`src/rtl/cpu_mem_pkg.sv`:
```
// Shared types and default widths for the control unit's data-memory path.
package cpu_mem_pkg;
  localparam int ADDR_W_DEF = 8;
  localparam int DATA_W_DEF = 8;

  typedef enum logic [1:0] {
    IDLE = 2'b00,
    WAIT = 2'b01,
    RESP = 2'b10
  } state_t;
endpackage

```
`src/rtl/mem_responder_if.sv`:
```
// Request/response bundle between the control unit (master) and the data memory (slave).
interface mem_responder_if
  import cpu_mem_pkg::*;
#(
  parameter int ADDR_W = ADDR_W_DEF,
  parameter int DATA_W = DATA_W_DEF
);
  logic              req_valid;
  logic              req_ready;
  logic              req_we;
  logic [ADDR_W-1:0] req_addr;
  logic [DATA_W-1:0] req_wdata;
  logic              rsp_valid;
  logic              rsp_ready;
  logic              rsp_we;
  logic [DATA_W-1:0] rsp_rdata;
  logic              rsp_err;

  modport master (
    output req_valid, req_we, req_addr, req_wdata, rsp_ready,
    input  req_ready, rsp_valid, rsp_we, rsp_rdata, rsp_err
  );

  modport slave (
    input  req_valid, req_we, req_addr, req_wdata, rsp_ready,
    output req_ready, rsp_valid, rsp_we, rsp_rdata, rsp_err
  );
endinterface

```
`src/rtl/mem_array.sv`:
```
// DEPTH x DATA_W storage: synchronous write, combinational read on a shared address.
module mem_array #(
  parameter int DATA_W = 8,
  parameter int DEPTH  = 256,
  parameter int IDX_W  = 8
) (
  input  logic              clk,
  input  logic              we,
  input  logic [IDX_W-1:0]  addr,
  input  logic [DATA_W-1:0] wdata,
  output logic [DATA_W-1:0] rdata
);
  logic [DATA_W-1:0] mem [DEPTH];

  always_ff @(posedge clk) begin
    if (we) mem[addr] <= wdata;
  end

  assign rdata = mem[addr];
endmodule

```
`src/rtl/mem_responder.sv`:
```
// Data-memory responder: one request at a time, response after WAIT_CYCLES of wait.
// Optional MEM_BOUNDS_CHECK_EN flags addresses >= DEPTH instead of wrapping (DEPTH a power of two).
module mem_responder
  import cpu_mem_pkg::*;
#(
  parameter int ADDR_W      = ADDR_W_DEF,
  parameter int DATA_W      = DATA_W_DEF,
  parameter int DEPTH       = 256,
  parameter int WAIT_CYCLES = 1
) (
  input logic            clk,
  input logic            reset_n,
  mem_responder_if.slave bus
);
  localparam int         IDX_W     = (DEPTH > 1) ? $clog2(DEPTH) : 1;
  localparam logic [3:0] WAIT_INIT = (WAIT_CYCLES > 0) ? 4'(WAIT_CYCLES - 1) : 4'd0;

  state_t            state_p0, state_nxt;
  logic [3:0]        cnt_p0, cnt_nxt;
  logic              rsp_we_p0, rsp_err_p0;
  logic [DATA_W-1:0] rsp_rdata_p0;
  logic              req_ready, rsp_valid, accept, in_range, mem_we;
  logic [DATA_W-1:0] rd_data;
  logic              unused_addr_hi;

  assign unused_addr_hi = ^bus.req_addr;

`ifdef MEM_BOUNDS_CHECK_EN
  assign in_range = 32'(bus.req_addr) < 32'(DEPTH);
`else
  assign in_range = 1'b1;
`endif

  // Store commits on the same edge that accepts the request.
  assign accept = req_ready && bus.req_valid;
  assign mem_we = accept && bus.req_we && in_range;

  mem_array #(
    .DATA_W (DATA_W),
    .DEPTH  (DEPTH),
    .IDX_W  (IDX_W)
  ) u_array (
    .clk   (clk),
    .we    (mem_we),
    .addr  (bus.req_addr[IDX_W-1:0]),
    .wdata (bus.req_wdata),
    .rdata (rd_data)
  );

  always_comb begin
    state_nxt = state_p0;
    cnt_nxt   = cnt_p0;
    req_ready = 1'b0;
    rsp_valid = 1'b0;
    case (state_p0)
      IDLE: begin
        req_ready = 1'b1;
        if (bus.req_valid) begin
          if (WAIT_CYCLES == 0) begin
            state_nxt = RESP;
          end else begin
            state_nxt = WAIT;
            cnt_nxt   = WAIT_INIT;
          end
        end
      end
      WAIT: begin
        if (cnt_p0 == 4'd0) state_nxt = RESP;
        else                cnt_nxt   = cnt_p0 - 4'd1;
      end
      RESP: begin
        rsp_valid = 1'b1;
        if (bus.rsp_ready) state_nxt = IDLE;
      end
      default: state_nxt = IDLE;
    endcase
  end

  // Accept edge -> response registers held through WAIT and RESP
  always_ff @(posedge clk or negedge reset_n) begin
    if (!reset_n) begin
      state_p0     <= IDLE;
      cnt_p0       <= 4'd0;
      rsp_we_p0    <= 1'b0;
      rsp_err_p0   <= 1'b0;
      rsp_rdata_p0 <= '0;
    end else begin
      state_p0 <= state_nxt;
      cnt_p0   <= cnt_nxt;
      if (accept) begin
        rsp_we_p0    <= bus.req_we;
        rsp_err_p0   <= !in_range;
        rsp_rdata_p0 <= (bus.req_we || !in_range) ? '0 : rd_data;
      end
    end
  end

  assign bus.req_ready = req_ready;
  assign bus.rsp_valid = rsp_valid;
  assign bus.rsp_we    = rsp_we_p0;
  assign bus.rsp_err   = rsp_err_p0;
  assign bus.rsp_rdata = rsp_rdata_p0;
endmodule
```
`src/flat_wrapper.sv`:
```
// flat-port wrapper written by rule: the top's interface ports become plain ports
module mem_responder_flat import cpu_mem_pkg::*;
#(
  parameter int ADDR_W      = ADDR_W_DEF,
  parameter int DATA_W      = DATA_W_DEF,
  parameter int DEPTH       = 256,
  parameter int WAIT_CYCLES = 1
)
  (clk, reset_n, bus_req_valid, bus_req_we, bus_req_addr, bus_req_wdata, bus_rsp_ready, bus_req_ready, bus_rsp_valid, bus_rsp_we, bus_rsp_rdata, bus_rsp_err);
  mem_responder_if #(.ADDR_W(ADDR_W), .DATA_W(DATA_W)) bus_i ();
  input logic clk;
  input logic reset_n;
  input wire logic [$bits(bus_i.req_valid)-1:0] bus_req_valid;
  input wire logic [$bits(bus_i.req_we)-1:0] bus_req_we;
  input wire logic [$bits(bus_i.req_addr)-1:0] bus_req_addr;
  input wire logic [$bits(bus_i.req_wdata)-1:0] bus_req_wdata;
  input wire logic [$bits(bus_i.rsp_ready)-1:0] bus_rsp_ready;
  output wire logic [$bits(bus_i.req_ready)-1:0] bus_req_ready;
  output wire logic [$bits(bus_i.rsp_valid)-1:0] bus_rsp_valid;
  output wire logic [$bits(bus_i.rsp_we)-1:0] bus_rsp_we;
  output wire logic [$bits(bus_i.rsp_rdata)-1:0] bus_rsp_rdata;
  output wire logic [$bits(bus_i.rsp_err)-1:0] bus_rsp_err;
  assign bus_i.req_valid = bus_req_valid;
  assign bus_i.req_we = bus_req_we;
  assign bus_i.req_addr = bus_req_addr;
  assign bus_i.req_wdata = bus_req_wdata;
  assign bus_i.rsp_ready = bus_rsp_ready;
  assign bus_req_ready = bus_i.req_ready;
  assign bus_rsp_valid = bus_i.rsp_valid;
  assign bus_rsp_we = bus_i.rsp_we;
  assign bus_rsp_rdata = bus_i.rsp_rdata;
  assign bus_rsp_err = bus_i.rsp_err;
  mem_responder #(.ADDR_W(ADDR_W), .DATA_W(DATA_W), .DEPTH(DEPTH), .WAIT_CYCLES(WAIT_CYCLES)) u_core (.clk(clk), .reset_n(reset_n), .bus(bus_i));
endmodule
```
`config.mk`:
```
export PLATFORM = ihp-sg13g2
export DESIGN_NAME = mem_responder_flat
export DESIGN_NICKNAME = d
export VERILOG_FILES = /design/src/rtl/cpu_mem_pkg.sv /design/src/rtl/mem_responder_if.sv /design/src/rtl/mem_array.sv /design/src/rtl/mem_responder.sv /design/src/flat_wrapper.sv
export SDC_FILE = /design/constraint.sdc
export NUM_CORES = 2
export LEC_CHECK = 0
export ABC_AREA = 1
export ABC_CLOCK_PERIOD_IN_PS = 1680
export BUFFER_PORTS_ARGS = -buffer_cell sg13g2_buf_2
export CORE_ASPECT_RATIO = 1.1
export CORE_MARGIN = 20
export CORE_UTILIZATION = 45
export DETAILED_ROUTE_END_ITERATION = 6
export PLACE_DENSITY = 0.58
export SLEW_MARGIN = 0
export SYNTH_ARGS = -nofsm -noshare
export SYNTH_HDL_FRONTEND = slang
export SYNTH_SLANG_ARGS = --single-unit
```
`constraint.sdc`:
```
create_clock -name clk -period 1.68 [get_ports clk]
set_clock_uncertainty 0.15 [all_clocks]
set_input_delay 0.168 -clock clk [delete_from_list [all_inputs] [get_ports clk]]
set_output_delay 0.168 -clock clk [all_outputs]
set_load 0.005 [all_outputs]
```
==> results_dict.tcl <==
set metrics [dict create \
    status "finished, violations left" \
    violations "max-fanout violations, negative setup slack" \
    cpMostUsedCell "nand2_2" \
    r2r_end "u_core.bus.rsp_we$_DFFE_PN0P_" \
    die_x_um 646.1 \
    fin_crit_sh_pct 109.1 \
    drv_fanout 1 \
    cts_max_path_buffers 4 \
    io-pin-count 33 \
    drcViolationCount 0 \
    antenna_found_initial 1 \
    ys_warn_count 1 \
    row_count 175 \
    critPathCapture "u_core.bus.rsp_rdata[3]$_DFFE_PN0P_" \
    routed_via_density 5.948 \
    drv_cap 0 \
    clk_latency_ns 0.47 \
    ant_nets 0 \
    clk_pin_slew_ns 0.02 \
    slowest_delay_ns 0.18 \
    grt_pass1_vias 82370 \
    grt_pass1_wl_um 628400 \
    whs_ns 0.1280 \
    layout_commonest_cell "nand2_1" \
    wl_per_cell_um 31.15 \
    hp-class "flip-flop to flip-flop" \
    dp_cells 13420 \
    dpl_worst_slack_ns -1.033 \
    initial_utilization_pct 45.38 \
    dpl.hpwl_um 332800 \
    wirelength_um 430700 \
    cp.required_ns 1.88 \
    cts_tree "done" \
    fin_area_um2 223800 \
    layout-drive-gt1-share_pct 16.42 \
    maxSlewViolCount 0 \
    cts_root_buffer "buf_16" \
    hold_violations 0 \
    crit-reg2reg-launch "u_core.state_p0[0]$_DFFE_PN0P_" \
    yosysSeqAreaShare_pct 55.59 \
    arrival_ns 2.03 \
    drtIter0Drc 5088 \
    worst_pin_slew_ns 0.4793 \
    max_freq_mhz 545.8 \
    rrSetupSlack_ns -0.07 \
    port_buffers 31 \
    worst_setup_path_start_kind "input pin" \
    worstSetupStartpoint "bus_req_addr[2]" \
    cts_sinks 2063 \
    drt_pass1_iterations 5 \
    taps 0 \
    vdd_drop_max_uv 28310 \
    crit_chain "buf_2, buf_1, nand2b_1, buf_8, buf_4, buf_2, buf_1, a21oi_1, nor2_1, nand2_2, nand2_1, nor2b_2, nor2_1, nor2_2, nand2_2, nand2_2, nand2_2" \
    ys_ff_latch 2063 \
    core_area_um2 400700 \
    syn2layout_area_growth_pct 23.10 \
    fin_cells 13830 \
    grt-ovfl-total 0 \
    setup_slack_ns -0.1522 \
    post-route-min-period_ns 1.832 \
    n_antenna_cell 0 \
    synth_area_per_cell_um2 17.56 \
    total_power_mw 119.6 \
    power_density_nw_per_um2 534.4 \
    place_congestion 0.4993 \
    crit_fanout 8 \
    rr_worst_depth 9 \
    synth_area_um2 181800 \
    final_cell_mix "2603 x nand2_1, 2205 x o21ai_1, 2061 x dfrbpq_1" \
    rsz0062_at_grt "yes" \
    nNetsFinal 13840 \
    endpoint_kind "flip-flop" \
    synth_cell_types 31 \
    synth-main-ff-cell "dfrbpq_1" \
    synthCells 10360 \
    die_y_um 706.7 \
    die_area_um2 456600 \
    finalSetupViolCount 183 \
    grt_max_degree 17 \
    setup_tns_ns -3.661 \
    placed_area_um2 204200 \
    cp_slowest_cell "nor2_1" \
    fin_util_pct 55.86 \
    p_leak_nw 12550 \
    cts_made_buffers 339 \
    worstSetupPathType "input pin to flip-flop" \
    max_slew_margin_pct 80.89 \
    grt_usage_pct 11.73 \
    routed-via-count 82250 \
    cts_max_level 6 \
]
==> cells in the mapped netlist, types with 5 or more instances <==
library cell | count | area [um^2]
nand2_1 | 2791 | 20260
and2_1 | 8 | 72.58
a21oi_2 | 6 | 87.09
nand3_1 | 18 | 163.3
a21oi_1 | 422 | 3828
dfrbpq_1 | 2063 | 101100
nor2_1 | 479 | 3476
o21ai_1 | 2205 | 20000
nor2b_1 | 5 | 45.36
buf_16 | 95 | 4309
buf_2 | 100 | 907.2
buf_1 | 238 | 1727
inv_8 | 5 | 90.72
nor2b_2 | 5 | 63.50
buf_4 | 333 | 4834
nor2_2 | 70 | 762.0
nand2_2 | 125 | 1361
buf_8 | 362 | 8539
a22oi_1 | 830 | 9004
inv_1 | 172 | 936.2
==> worst min-delay path by stage <==
stage	from	to	slack, ns	depth (start not counted)
floorplan	u_core.cnt_p0[3]$_DFFE_PN0P_	u_core.cnt_p0[3]$_DFFE_PN0P_	0.1	2
global placement	u_core.cnt_p0[3]$_DFFE_PN0P_	u_core.cnt_p0[3]$_DFFE_PN0P_	0.11	2
detailed placement	u_core.cnt_p0[3]$_DFFE_PN0P_	u_core.cnt_p0[3]$_DFFE_PN0P_	0.12	2
CTS	bus_req_addr[6]	u_core.bus.rsp_rdata[6]$_DFFE_PN0P_	0.004	8
global route	bus_req_addr[6]	u_core.bus.rsp_rdata[6]$_DFFE_PN0P_	0.06	8
finish	u_core.cnt_p0[3]$_DFFE_PN0P_	u_core.cnt_p0[3]$_DFFE_PN0P_	0.13	2
==> critical path, delay by kind of cell <==
family / cells / cell delay, ns
simple gates: 10 / 0.99
buf+inv: 6 / 0.78
compound gates: 1 / 0.08
==> layout make-up <==
cell class                 instances  area [um^2]
clock buffer                     345        15650
multi-input combinational       6977        60260
timing repair buffer            2207        30850
tie                             2049        14870
clock inverter                     1        5.443
sequential                      2063       101100
inverter                         185         1123
fill                           21500       176900
==> per-layer routing <==
metal   up-vias  track usage [%]  routed length [um]  part of all wire, %
Metal5        -          0.04044                 587                 0.14
Metal4       34           0.3124               17500                  4.1
Metal3     2148            19.18              191400                   44
Metal2    38600            28.17              221200                   51
Metal1    41470                -                   -                    -
==> sequential cells by signal (all words and copies together) (netlist names) <==
name	cells
u_core.bus.rsp_rdata	8
u_core.bus.rsp_we	1
u_core.cnt_p0	4
u_core.state_p0	2
u_core.u_array.mem	2048
==> logic make-up after synthesis <==
kind of cell	share of synthesized area, %
buf+inv	11.79
flops	55.59
compound gates	18.12
xor+xnor	0.007984
simple gates	14.48
other cells	0.007984
==> power breakdown <==
group / internal (mW) / switching [mW]
clock: 29.9 / 15.5
combinational: 1.94 / 3.45
sequential: 68.4 / 0.465
==> repair_timing <==
item | CTS | global route
setup endpoints to repair | 1226 | 1932
gates resized for setup | 190 | 318
hold endpoints to repair | 103 | 0
pin swaps | 11 | 39
hold buffers | 19 | 0
setup buffers | 22 | 26
No activity file was read; power rests on OpenSTA's default activity.
